$ cat config.mk
export PLATFORM = asap7
export DESIGN_NAME = param_sync_fifo_flat
export DESIGN_NICKNAME = d
export VERILOG_FILES = /design/src/rtl/fifo_pkg.sv /design/src/rtl/param_sync_fifo_if.sv /design/src/rtl/fifo_sdp_ram.sv /design/src/rtl/param_sync_fifo.sv /design/src/flat_wrapper.sv
export SDC_FILE = /design/constraint.sdc
export NUM_CORES = 1
export LEC_CHECK = 0
export BUFFER_PORTS_ARGS = -buffer_cell BUFx4_ASAP7_75t_R
export CELL_PAD_IN_SITES_DETAIL_PLACEMENT = 0
export CELL_PAD_IN_SITES_GLOBAL_PLACEMENT = 2
export CORE_AREA = 1 1 16.9 17.1
export CORNER = BC
export CTS_BUF_LIST = BUFx2_ASAP7_75t_R BUFx4_ASAP7_75t_R BUFx8_ASAP7_75t_R
export DETAILED_ROUTE_END_ITERATION = 8
export DIE_AREA = 0 0 17.9 18.1
export PLACE_DENSITY_LB_ADDON = 0.1
export REMOVE_ABC_BUFFERS = 1
export SKIP_CTS_REPAIR_TIMING = 1
export SLEW_MARGIN = 20
export SYNTH_ARGS = -nofsm -noshare
export SYNTH_HDL_FRONTEND = slang
export SYNTH_SLANG_ARGS = --single-unit
export TNS_END_PERCENT = 20
$ cat constraint.sdc
# times in ps, capacitances in fF
create_clock -name clk -period 425 [get_ports clk]
set_input_delay 0 -clock clk [delete_from_list [all_inputs] [get_ports clk]]
set_output_delay 0 -clock clk [all_outputs]
set_load 1 [all_outputs]
$ cat src/rtl/fifo_pkg.sv
// Shared constants and helpers for the parameterised synchronous FIFO.
package fifo_pkg;

    localparam int DEF_DATA_W = 8;
    localparam int DEF_DEPTH  = 16;

    // Address width for a power-of-two depth. A single-entry store still needs one bit.
    function automatic int ptr_w(input int depth);
        return (depth > 1) ? $clog2(depth) : 1;
    endfunction

endpackage

$ cat src/rtl/param_sync_fifo_if.sv
// Handshake, data and status bundle between a FIFO user (master) and the FIFO (slave).
interface param_sync_fifo_if #(
    parameter int DATA_W = fifo_pkg::DEF_DATA_W,
    parameter int DEPTH  = fifo_pkg::DEF_DEPTH
);
    import fifo_pkg::*;

    localparam int PTR_W = ptr_w(DEPTH);
    localparam int CNT_W = PTR_W + 1;

    logic              wr_en;
    logic [DATA_W-1:0] wr_data;
    logic              rd_en;
    logic              err_clr;
    logic [DATA_W-1:0] rd_data;
    logic              rd_valid;
    logic              full;
    logic              empty;
    logic              almost_full;
    logic              almost_empty;
    logic [CNT_W-1:0]  count;
    logic              overflow;
    logic              underflow;
    logic [PTR_W-1:0]  wr_ptr;
    logic [PTR_W-1:0]  rd_ptr;

    modport master (
        output wr_en, wr_data, rd_en, err_clr,
        input  rd_data, rd_valid, full, empty, almost_full, almost_empty,
               count, overflow, underflow, wr_ptr, rd_ptr
    );

    modport slave (
        input  wr_en, wr_data, rd_en, err_clr,
        output rd_data, rd_valid, full, empty, almost_full, almost_empty,
               count, overflow, underflow, wr_ptr, rd_ptr
    );

endinterface

$ cat src/rtl/fifo_sdp_ram.sv
// Simple dual-port storage: one write port, one registered read port.
module fifo_sdp_ram
    import fifo_pkg::*;
#(
    parameter int DATA_W = DEF_DATA_W,
    parameter int DEPTH  = DEF_DEPTH
) (
    input  logic                     clk,
    input  logic                     rst,
    input  logic                     we,
    input  logic [ptr_w(DEPTH)-1:0]  waddr,
    input  logic [DATA_W-1:0]        wdata,
    input  logic                     re,
    input  logic [ptr_w(DEPTH)-1:0]  raddr,
    output logic [DATA_W-1:0]        rdata_p1
);

    logic [DATA_W-1:0] mem [DEPTH];

    // The array is deliberately left unreset; only rdata_p1 is observable.
    always_ff @(posedge clk) begin
        if (we) mem[waddr] <= wdata;
    end

    // Read stage: output register only moves on an accepted read.
    always_ff @(posedge clk) begin
        if (rst)     rdata_p1 <= '0;
        else if (re) rdata_p1 <= mem[raddr];
    end

endmodule

$ cat src/rtl/param_sync_fifo.sv
// Synchronous FIFO control: pointers, occupancy count, status flags and sticky errors.
module param_sync_fifo
    import fifo_pkg::*;
#(
    parameter int DATA_W = DEF_DATA_W,
    parameter int DEPTH  = DEF_DEPTH,
    parameter int AF_LVL = DEPTH - 2,
    parameter int AE_LVL = 2
) (
    input logic               clk,
    input logic               rst,
    param_sync_fifo_if.slave  bus
);

    localparam int PTR_W = ptr_w(DEPTH);
    localparam int CNT_W = PTR_W + 1;
    localparam logic [CNT_W-1:0] FULL_CNT = CNT_W'(DEPTH);
    localparam logic [CNT_W-1:0] AF_CNT   = CNT_W'(AF_LVL);
    localparam logic [CNT_W-1:0] AE_CNT   = CNT_W'(AE_LVL);

    // A fresh error in the clear cycle keeps the flag set.
    function automatic logic sticky_next(input logic cur, input logic set, input logic clr);
        return set | (cur & ~clr);
    endfunction

    logic [PTR_W-1:0]  wr_ptr;
    logic [PTR_W-1:0]  rd_ptr;
    logic [CNT_W-1:0]  count;
    logic              overflow;
    logic              underflow;
    logic              vld_p1;
    logic [DATA_W-1:0] rd_data_p1;

    logic full;
    logic empty;
    logic wr_acc;
    logic rd_acc;
    logic ovf_evt;
    logic udf_evt;

    assign full    = (count == FULL_CNT);
    assign empty   = (count == '0);
    assign wr_acc  = bus.wr_en && !full && !rst;
    assign rd_acc  = bus.rd_en && !empty && !rst;
    assign ovf_evt = bus.wr_en && full;
    assign udf_evt = bus.rd_en && empty;

    fifo_sdp_ram #(
        .DATA_W (DATA_W),
        .DEPTH  (DEPTH)
    ) u_ram (
        .clk      (clk),
        .rst      (rst),
        .we       (wr_acc),
        .waddr    (wr_ptr),
        .wdata    (bus.wr_data),
        .re       (rd_acc),
        .raddr    (rd_ptr),
        .rdata_p1 (rd_data_p1)
    );

    // Control stage: pointers wrap naturally because DEPTH is a power of two.
    always_ff @(posedge clk) begin
        if (rst) begin
            wr_ptr    <= '0;
            rd_ptr    <= '0;
            count     <= '0;
            vld_p1    <= 1'b0;
            overflow  <= 1'b0;
            underflow <= 1'b0;
        end else begin
            if (wr_acc) wr_ptr <= wr_ptr + PTR_W'(1);
            if (rd_acc) rd_ptr <= rd_ptr + PTR_W'(1);
            unique case ({wr_acc, rd_acc})
                2'b10:   count <= count + CNT_W'(1);
                2'b01:   count <= count - CNT_W'(1);
                default: count <= count;
            endcase
            vld_p1    <= rd_acc;
            overflow  <= sticky_next(overflow, ovf_evt, bus.err_clr);
            underflow <= sticky_next(underflow, udf_evt, bus.err_clr);
        end
    end

    assign bus.rd_data      = rd_data_p1;
    assign bus.rd_valid     = vld_p1;
    assign bus.full         = full;
    assign bus.empty        = empty;
    assign bus.almost_full  = (count >= AF_CNT);
    assign bus.almost_empty = (count <= AE_CNT);
    assign bus.count        = count;
    assign bus.overflow     = overflow;
    assign bus.underflow    = underflow;
    assign bus.wr_ptr       = wr_ptr;
    assign bus.rd_ptr       = rd_ptr;

endmodule

$ cat src/flat_wrapper.sv
// flat-port wrapper written by rule: the top's interface ports become plain ports
module param_sync_fifo_flat import fifo_pkg::*;
#(
    parameter int DATA_W = DEF_DATA_W,
    parameter int DEPTH  = DEF_DEPTH,
    parameter int AF_LVL = DEPTH - 2,
    parameter int AE_LVL = 2
)
  (clk, rst, bus_wr_en, bus_wr_data, bus_rd_en, bus_err_clr, bus_rd_data, bus_rd_valid, bus_full, bus_empty, bus_almost_full, bus_almost_empty, bus_count, bus_overflow, bus_underflow, bus_wr_ptr, bus_rd_ptr);
  param_sync_fifo_if #(.DATA_W(DATA_W), .DEPTH(DEPTH)) bus_i ();
  input logic clk;
  input logic rst;
  input wire logic [$bits(bus_i.wr_en)-1:0] bus_wr_en;
  input wire logic [$bits(bus_i.wr_data)-1:0] bus_wr_data;
  input wire logic [$bits(bus_i.rd_en)-1:0] bus_rd_en;
  input wire logic [$bits(bus_i.err_clr)-1:0] bus_err_clr;
  output wire logic [$bits(bus_i.rd_data)-1:0] bus_rd_data;
  output wire logic [$bits(bus_i.rd_valid)-1:0] bus_rd_valid;
  output wire logic [$bits(bus_i.full)-1:0] bus_full;
  output wire logic [$bits(bus_i.empty)-1:0] bus_empty;
  output wire logic [$bits(bus_i.almost_full)-1:0] bus_almost_full;
  output wire logic [$bits(bus_i.almost_empty)-1:0] bus_almost_empty;
  output wire logic [$bits(bus_i.count)-1:0] bus_count;
  output wire logic [$bits(bus_i.overflow)-1:0] bus_overflow;
  output wire logic [$bits(bus_i.underflow)-1:0] bus_underflow;
  output wire logic [$bits(bus_i.wr_ptr)-1:0] bus_wr_ptr;
  output wire logic [$bits(bus_i.rd_ptr)-1:0] bus_rd_ptr;
  assign bus_i.wr_en = bus_wr_en;
  assign bus_i.wr_data = bus_wr_data;
  assign bus_i.rd_en = bus_rd_en;
  assign bus_i.err_clr = bus_err_clr;
  assign bus_rd_data = bus_i.rd_data;
  assign bus_rd_valid = bus_i.rd_valid;
  assign bus_full = bus_i.full;
  assign bus_empty = bus_i.empty;
  assign bus_almost_full = bus_i.almost_full;
  assign bus_almost_empty = bus_i.almost_empty;
  assign bus_count = bus_i.count;
  assign bus_overflow = bus_i.overflow;
  assign bus_underflow = bus_i.underflow;
  assign bus_wr_ptr = bus_i.wr_ptr;
  assign bus_rd_ptr = bus_i.rd_ptr;
  param_sync_fifo #(.DATA_W(DATA_W), .DEPTH(DEPTH), .AF_LVL(AF_LVL), .AE_LVL(AE_LVL)) u_core (.clk(clk), .rst(rst), .bus(bus_i));
endmodule
==> results_dict.tcl, run 1 <==
set metrics [dict create \
    cap_violations 0 \
    globalRoute.totalOverflow 0 \
    synth_comb_area_leader "simple AND/OR/NAND/NOR gates" \
    p_total_w 0.00164 \
    synth_adder_area_share_pct 0.393 \
    startpoint_type "flop" \
    grt_pass1_vias 6399 \
    pin_count 41 \
    drcViolationCount 0 \
    async_flop_share_pct 0 \
    arrival_ps 376 \
    std_cell_rows 59 \
    area_growth_pct 8.94 \
    timing.final.max_slew_violations 0 \
    dieHeight_um 18.1 \
    clkSlewWorstSetupHoldPaths_ps 17 \
    grt_first_pass_wirelength_um 3600 \
    ys_ff_latch 152 \
    drtIter0Drc 108 \
    p_clk_share_pct 26.2 \
    drive_gt1_share_pct 26.9 \
    die_area_um2 324 \
    numCtsBuffers 17 \
    max_freq_mhz 3070 \
    grt_usage_pct 9.03 \
    worst_slew_pin_slew_ps 177 \
    vias 7243 \
    synth_common_cells "152 x DFFHQNx1, 147 x AO21x1, 103 x NOR2x1" \
    via_per_inst 7.44 \
    ys_warn_count 1 \
    syn_avg_cell_area_um2 0.128 \
    ys_seq_area_share_pct 42.7 \
    fin_hold_ws_ps 3.18 \
    nNetsFinal 859 \
    netlist_top_cells_area "DFFHQNx1 43%, AO21x1 12%, NOR2x1 8.7%" \
    clock_path_buffers 2 \
    pwr-share-seq_pct 45.0 \
    swShare_pct 30.9 \
    hold_path_class "primary input to flop" \
    gp_congestion 0.539 \
    power_switching_w 0.000507 \
    status "completed" \
    synth_top_area_share_pct 42.7 \
    yosys.area_share.simple_pct 25.9 \
    synth_compound_area_share_pct 21.8 \
    yosysMostFrequentCell "DFFHQNx1" \
    rsz0062_at_grt "no" \
    worst_clock_skew_ps 5.44 \
    cp.required_ps 476 \
    synth_xor_area_share_pct 1.25 \
    port_buffers 40 \
    p_int_w 0.00113 \
    core-area_um2 252 \
    crit_type "flop to flop" \
    antenna_left 0 \
    start_util_pct 41.2 \
    p_leak_nw 74.2 \
    grt_max_degree 64 \
    slew_headroom_pct 44.7 \
    post-dp-hpwl_um 1550 \
    n_antenna_cell 0 \
    end_kind "flop" \
    drt_wl_total_um 2470 \
    root_buffer "BUFx4" \
    htreeDepth 4 \
    synth_area_leader_cell "DFFHQNx1" \
    synth-main-ff-cell "DFFHQNx1" \
    routedWlPerCell_um 2.54 \
    cts_tree "built" \
    syn-cell-area_um2 104 \
    hold_viol_final 0 \
    setup_violations 0 \
    comb_power_share_pct 28.8 \
    syn_inst 812 \
    insertion_delay_ps 61 \
    ys_types 37 \
    finalCriticalPeriod_ps 325 \
    die-width_um 17.9 \
    fin_crit_sh_pct 76.5 \
    firstDrtPassIters 4 \
    p_per_area_nw_per_um2 14500 \
    ir_drop_v 0.00471 \
    clock-sinks 152 \
    crit_fanout 10 \
]
cells by family (layout without fill, tap and decap cells):
logic type | Yosys count | count (layout)
AO/OA/AOI/OAI | 226 | 226
XOR/XNOR | 8 | 8
adder cells (fa/ha/maj) | 2 | 2
buffers and inverters | 127 | 171
flip-flops | 152 | 152
AND/OR/NAND/NOR | 297 | 297
path summary, 6_finish.rpt:
path,startpoint,to,slack [ps],cells after the start
worst max-delay path,u_core.bus.count[2],u_core.bus.count[3],100,10
worst min-delay path,bus_wr_data[2],u_core.u_ram.mem[2][2],3,4
worst max register to register,u_core.bus.count[2],u_core.bus.count[3],100,10
worst min register to register,u_core.u_ram.mem[3][1],u_core.u_ram.mem[3][1],35,1
stage by stage:
stage / util [%] / area [um2] / cells / setup TNS [ps] / worst slack (ps)
after floorplan: - / 98.2 / 744 / -53.8 / -16.7
after global placement: 42.1 / 106 / 907 / 0 / 103
after detailed placement: 42.1 / 106 / 907 / 0 / 97.4
after CTS: 43.9 / 111 / 938 / 0 / 99.6
after global routing: 44.9 / 113 / 974 / 0 / 87.0
final: 44.9 / 113 / 974 / 0 / 99.7
metal layers:
layer	share of wire [%]	vias to the layer above	global-route usage, %	routed length, um
M5	1.4	0	1.85	34
M4	6.3	37	1.75	156
M2	45	4080	22.4	1120
M1	-	2802	-	-
M7	0	-	0	0
M6	0	0	0	0
M3	47	324	18.0	1160
flip-flops by register name (all words and copies together) (netlist names):
name / count
u_core.bus.count: 5
u_core.bus.overflow: 1
u_core.bus.wr_ptr: 4
u_core.bus.rd_valid: 1
u_core.u_ram.mem: 128
u_core.u_ram.rdata_p1: 8
u_core.bus.rd_ptr: 4
u_core.bus.underflow: 1
power by group through the flow:
stage	combinational [W]	sequential, W	clock [W]
after global routing	0.000496	0.000741	0.000448
final	0.000473	0.000737	0.000429
after global placement	0.000463	0.000756	0
after floorplan	0.000336	0.000768	0
after CTS	0.000466	0.000738	0.000434
after detailed placement	0.000465	0.000757	0
final cells by class:
| cell class | count | area, um2 |
|---|---|---|
| clock buffers | 18 | 2.97 |
| inverters | 59 | 2.68 |
| fillers | 1271 | 139 |
| multi-input cells | 533 | 51.2 |
| repair buffers | 81 | 7.14 |
| flip-flops and latches | 152 | 44.3 |
| clock inverters | 13 | 1.41 |
| well taps | 118 | 3.44 |
cells in the final DEF, fill, tap and decap left out, drive strengths merged, types with 5 or more instances in the layout:
cell    instances
DFFHQN        152
AO21          148
NOR2          103
BUF            99
INV            71
NAND2          64
AND2           46
OA211          30
OR3            29
AND4           28
OA21           14
AND3           14
OAI21           9
AO221           8
XNOR2           8
AOI22           6
AO33            6
OR2             5
critical path, stage by stage, from the launching register on:
cell      delay (ps)
DFFHQNx1          53
AND4x2            33
AOI211x1          51
NOR2x1            34
FAx1              30
INVx1             16
FAx1              19
OR3x1             24
OA33x2            28
XNOR2x1           11
AND2x4            15
Power figures use the tool's default switching activity.
==> run 2: changes to the inputs <==
- ABC_AREA: not set -> 1
- CORE_AREA: 1 1 16.9 17.1 -> 1 1 17.5 17.7
- DIE_AREA: 0 0 17.9 18.1 -> 0 0 18.5 18.7
- clock period: 425 -> 300 ps (I/O delays scaled with it)
==> results_dict.tcl, run 2 <==
set metrics [dict create \
    status "completed" \
    worst_clock_skew_ps 4.33 \
    ys_warn_count 1 \
    die_area_um2 346 \
    grt_pass1_vias 6629 \
    antenna_left 0 \
    finalCriticalPeriod_ps 280 \
    drt_wl_total_um 2340 \
    end_kind "flop" \
    ys_types 32 \
    port_buffers 40 \
    via_per_inst 6.91 \
    reg.largest.list "u_core.u_ram.mem (128), u_core.u_ram.rdata_p1 (8), u_core.bus.count (5)" \
    numCtsBuffers 17 \
    startpoint_type "flop" \
    die-width_um 18.5 \
    crit_type "flop to flop" \
    syn_avg_cell_area_um2 0.133 \
    drtIter0Drc 87 \
    ys_ff_latch 152 \
    post-dp-hpwl_um 1580 \
    htreeDepth 4 \
    utilization_pct 46.5 \
    root_buffer "BUFx4" \
    setup_ws_ps 20.2 \
    cap_violations 0 \
    dieHeight_um 18.7 \
    globalRoute.totalOverflow 0 \
    yosysMostFrequentCell "NAND2x1" \
    final_cell_mix "160 x NAND2x1, 151 x DFFHQNx1, 136 x OA21x2" \
    p_per_area_nw_per_um2 16600 \
    ir_drop_v 0.00626 \
    start_util_pct 42.6 \
    hold_path_class "primary input to flop" \
    timing.final.max_slew_violations 0 \
    syn-cell-area_um2 116 \
    pin_count 41 \
    fin_crit_sh_pct 93.3 \
    dp_slack_ps 23.6 \
    area_growth_pct 9.16 \
    synth-main-ff-cell "DFFHQNx1" \
    grt_first_pass_wirelength_um 3580 \
    hold_viol_final 0 \
    netlist_top_cells_area "DFFHQNx1 38%, NAND2x1 12%, OA21x2 12%" \
    regArea_um2 44.3 \
    setup_violations 0 \
    max_freq_mhz 3570 \
    synth_area_leader_cell "DFFHQNx1" \
    async_flop_share_pct 0 \
    insertion_delay_ps 59 \
    grt_usage_pct 8.36 \
    nNetsFinal 935 \
    routedWlPerCell_um 2.22 \
    rsz0062_at_grt "no" \
    n_antenna_cell 0 \
    p_total_w 0.00209 \
    grt_max_degree 44 \
    drive_gt1_share_pct 33.1 \
    synth_top_area_share_pct 38.4 \
    clkSlewWorstSetupHoldPaths_ps 15 \
    layout_commonest_cell "NAND2x1" \
    worst_slew_pin_slew_ps 113 \
    core-area_um2 271 \
    arrival_ps 325 \
    std_cell_rows 61 \
    crit_fanout 5 \
    cp.required_ps 346 \
    firstDrtPassIters 2 \
    gp_congestion 0.562 \
    dp.cells 995 \
    multi_input_area_um2 61.3 \
    vias 7292 \
    clock-sinks 152 \
    slew_headroom_pct 64.8 \
    cts_tree "built" \
    synth_common_cells "160 x NAND2x1, 152 x DFFHQNx1, 136 x OA21x2" \
    p_leak_nw 84.9 \
    stdcell_count 1055 \
    syn_inst 868 \
    ys_seq_area_share_pct 38.4 \
    largest_reg_flops 128 \
    fill_cells 1371 \
    drcViolationCount 0 \
    clock_path_buffers 2 \
    largest_register "u_core.u_ram.mem" \
]
-- run 2: cell count changes after synthesis, moves of 29 or more --
cell	delta
OA21x2	+122
NOR2x1	-46
AND2x2	-39
OAI21x1	+54
AOI21x1	+76
NAND2x1	+96
AO21x1	-140
OA211x2	-29
-- run 2: final cells by class --
| class | count | share of cell area (%) |
|---|---|---|
| multi-input combinational | 574 | 48.6 |
| sequential | 152 | 35.2 |
| timing repair buffer | 89 | 6.50 |
| inverter | 86 | 3.06 |
| tap | 122 | 2.82 |
| clock buffer | 20 | 2.64 |
| clock inverter | 12 | 1.21 |
-- run 2: where the power goes --
part	internal, W	switching, W
Sequential	0.000881	0.0000582
Clock	0.000311	0.000324
Combinational	0.000242	0.000275
-- run 2: critical path, stage by stage, from the launching register on --
cell and delay (ps):
DFFHQNx1 57, NAND2x2 16, INVx1 14, AOI21x1 12, NAND2x1 14, INVx1 16, FAx1 26, INVx1 19
FAx1 22, XOR2x2 32, AND3x1 20, NOR2x1 9, AOI21x1 9
-- run 2: logic make-up after synthesis --
kind of cell / after synthesis / synth area share [%]
and+or+nand+nor: 280 / 24.9
xor gates and xnor gates: 2 / 0.290
DFF: 152 / 38.4
buffers and inverters: 142 / 8.57
adders and majority gates: 2 / 0.353
AOI/OAI and AO/OA: 290 / 27.5
-- run 2: through the flow --
stage	area [um2]	hold slack, ps	setup TNS [ps]
after global placement	119	27.6	0
after floorplan	110	-5.27	-5548
after global routing	126	1.21	0
after detailed placement	119	27.0	0
final	126	2.84	0
after CTS	124	-36.3	0
-- run 2: path summary, 6_finish.rpt --
check                                             start  cells past startpoint  slack (ps)                 endpoint
worst max register to register      u_core.bus.count[0]                     12          20      u_core.bus.count[3]
worst min register to register  u_core.u_ram.mem[15][1]                      2          45  u_core.u_ram.mem[15][1]
worst min-delay path                     bus_wr_data[5]                      4           3   u_core.u_ram.mem[3][5]
worst max-delay path                u_core.bus.count[0]                     12          20      u_core.bus.count[3]
-- run 2: routing by layer --
layer  wire length [um]  GRT usage [%]  vias to the layer above
M3                 1140           16.8                      272
M4                  127           1.60                       38
M5                   36           1.79                        0
M7                    0              0                        -
M6                    0              0                        0
M1                    -              -                     2893
M2                 1040           20.5                     4089
==> run 3: changes to the inputs <==
--- a/config.mk
+++ b/config.mk
@@ -11,3 +11,3 @@
 export CELL_PAD_IN_SITES_GLOBAL_PLACEMENT = 2
-export CORE_AREA = 1 1 17.5 17.7
+export CORE_AREA = 1 1 17.8 18
 export CORNER = BC
@@ -15,3 +15,3 @@
 export DETAILED_ROUTE_END_ITERATION = 8
-export DIE_AREA = 0 0 18.5 18.7
+export DIE_AREA = 0 0 18.8 19
 export PLACE_DENSITY_LB_ADDON = 0.1
@@ -22,2 +22,4 @@
 export SYNTH_HDL_FRONTEND = slang
+export SYNTH_HIERARCHICAL = 1
+export SYNTH_MINIMUM_KEEP_SIZE = 0
 export SYNTH_SLANG_ARGS = --single-unit
--- a/constraint.sdc
+++ b/constraint.sdc
@@ -4,2 +4,2 @@
 set_output_delay 0 -clock clk [all_outputs]
-set_load 1 [all_outputs]
+set_load 2 [all_outputs]
==> results_dict.tcl, run 3 <==
set metrics [dict create \
    status "completed" \
    largest_register "u_core/u_ram/mem" \
    globalRoute.totalOverflow 0 \
    ys_warn_count 34 \
    slew_headroom_pct 51.6 \
    ys_ff_latch 152 \
    holdPathStages 5 \
    hold_end "u_core/u_ram/mem[8][0]" \
    cap_violations 0 \
    worst_slew_pin_slew_ps 155 \
    grt_usage_pct 8.51 \
    path_cells "NAND2x2 -> NOR2x1 -> AOI21x1 -> BUFx3 -> AND3x4 -> NAND2x2 -> NAND2x1 -> OA21x2 -> BUFx2" \
    fin_hold_ws_ps 3.27 \
    r2r_setup_slack_ps 38 \
    startpoint_type "flop" \
    reg.largest.list "u_core/u_ram/mem (128), u_core/u_ram/rdata_p1 (8), u_core/bus.count (5)" \
    core-area_um2 280 \
    pin_count 41 \
    dp_slack_ps 35.2 \
    crit_path_frequent_cell "NAND2x2" \
    grt_max_degree 68 \
    drt_wl_total_um 2490 \
    htreeDepth 4 \
    end_kind "flop" \
    clock_path_buffers 2 \
    synth_top_area_share_pct 38.3 \
    root_buffer "BUFx4" \
    crit_fanout 16 \
    start_util_pct 41.3 \
    critical_path_buf_inv_count 2 \
    ys_types 31 \
    final_cell_mix "152 x DFFHQNx1, 130 x NAND2x1, 127 x INVx1" \
    timing.final.max_slew_violations 0 \
    insertion_delay_ps 60 \
    vias 7594 \
    largest_reg_flops 128 \
    layout_commonest_cell "DFFHQNx1" \
    drcViolationCount 0 \
    setup_violations 0 \
    synth-main-ff-cell "DFFHQNx1" \
    fin_crit_sh_pct 87.3 \
    nNetsFinal 1004 \
    synth_common_cells "152 x DFFHQNx1, 130 x NAND2x1, 128 x INVx1" \
    die_area_um2 357 \
    worst_clock_skew_ps 4.43 \
    slowest_stage "DFFHQNx1" \
    die-width_um 18.8 \
    hold_path_class "primary input to flop" \
    netlist_top_cells_area "DFFHQNx1 38%, NAND2x1 9.8%, AO21x1 9.1%" \
    firstDrtPassIters 4 \
    finalCriticalPeriod_ps 262 \
    gp_congestion 0.549 \
    hp-start "bus_wr_data[0]" \
    synth_area_leader_cell "DFFHQNx1" \
    cp.required_ps 351 \
    p_per_area_nw_per_um2 15200 \
    numCtsBuffers 17 \
    clock-sinks 152 \
    r2r_end "u_core/u_ram/mem[10][0]" \
    syn-cell-area_um2 116 \
    max_stage_delay_ps 64 \
    via_per_inst 6.74 \
    r2r_cells 9 \
    drtIter0Drc 86 \
    area_growth_pct 9.25 \
    drive_gt1_share_pct 23.0 \
    p_leak_nw 81.0 \
    yosysMostFrequentCell "DFFHQNx1" \
    async_flop_share_pct 0 \
    ir_drop_v 0.00496 \
    cts_tree "built" \
    syn_inst 930 \
    hold_viol_final 0 \
    setup_ws_ps 38.0 \
    rsz0062_at_grt "no" \
    clkSlewWorstSetupHoldPaths_ps 16 \
    dieHeight_um 19 \
    arrival_ps 313 \
    std_cell_rows 62 \
    cp_top_family "simple AND/OR/NAND/NOR gates" \
    antenna_left 0 \
    post-dp-hpwl_um 1570 \
    n_antenna_cell 0 \
    crit_type "flop to flop" \
    syn_avg_cell_area_um2 0.125 \
    ys_seq_area_share_pct 38.3 \
    routedWlPerCell_um 2.21 \
    grt_pass1_vias 6886 \
    grt_first_pass_wirelength_um 3730 \
    max_freq_mhz 3820 \
    timing.rr.start "u_core/bus.count[3]" \
    port_buffers 40 \
]
run 3: cell types whose count changed after synthesis, moves of 15 or more:
cell	change
AOI211x1	+15
NAND2x1	-30
NOR2x1	+64
BUFx2	-17
AO21x1	+114
INVx1	+47
OAI21x1	-37
OA21x2	-80
run 3: logic make-up after synthesis:
| kind of cell | after synthesis | share of synthesized area, % |
|---|---|---|
| compound gates | 290 | 26.3 |
| xor+xnor | 2 | 0.277 |
| buf+inv | 190 | 10.5 |
| flops | 152 | 38.3 |
| simple gates | 294 | 24.3 |
| fa+ha+maj | 2 | 0.352 |
run 3: where the power goes:
part / total (W) / internal (W) / switching (W)
registers: 0.000887 / 0.000853 / 0.0000344
clock network: 0.000612 / 0.000287 / 0.000325
logic: 0.000427 / 0.000186 / 0.000241
total: 0.00193 / 0.00133 / 0.000600
run 3: worst register-to-register path: cells and delay by family, from the launching register on:
family	cells	stage delay (ps)
AOI/OAI and AO/OA	2	32
and+or+nand+nor	5	121
DFF	1	64
buffers and inverters	2	38
run 3: worst max-delay path by stage:
| stage | from | end | slack (ps) | cells past startpoint |
|---|---|---|---|---|
| 6_report | u_core/bus.count[3] | u_core/u_ram/mem[10][0] | 38 | 9 |
| 5_1_grt | u_core/bus.count[3] | u_core/bus.count[3] | 30 | 12 |
| 4_1_cts | u_core/bus.count[3] | u_core/bus.count[3] | 42 | 12 |
| 3_5_place_dp | u_core/bus.count[3] | u_core/bus.count[3] | 35 | 12 |
| 3_3_place_gp | u_core/bus.count[3] | u_core/bus.count[3] | 42 | 12 |
| 2_1_floorplan | u_core/bus.rd_ptr[0] | u_core/u_ram/rdata_p1[4] | -182 | 7 |
run 3: per-stage QoR:
step / utilization [%] / TNS, ps / area (um2) / instances / power [W]
global placement: 42.3 / 0 / 118 / 1047 / 0.00133
global route: 45.2 / 0 / 127 / 1126 / 0.00198
finish: 45.2 / 0 / 127 / 1126 / 0.00193
floorplan: - / -1483 / 110 / 878 / 0.00125
detailed placement: 42.3 / 0 / 118 / 1047 / 0.00133
CTS: 43.9 / 0 / 123 / 1079 / 0.00192
run 3: layer usage:
metal	vias up	track usage, %	share of wire [%]	wire, um
M1	3045	-	-	-
M2	4258	20.7	45	1120
M3	264	17.3	49	1230
M4	27	1.91	4.4	109
M5	0	1.41	1.3	32
M6	0	0	0	0
M7	-	0	0	0
run 3: final cells by class:
type                       count  area (um2)
clock buffer                  19        3.05
clock inverter                13        1.59
fill                        1455         154
inverter                     138        6.34
multi-input combinational    588        59.3
sequential                   152        44.3
tap                          124        3.62
timing repair buffer          92        8.30
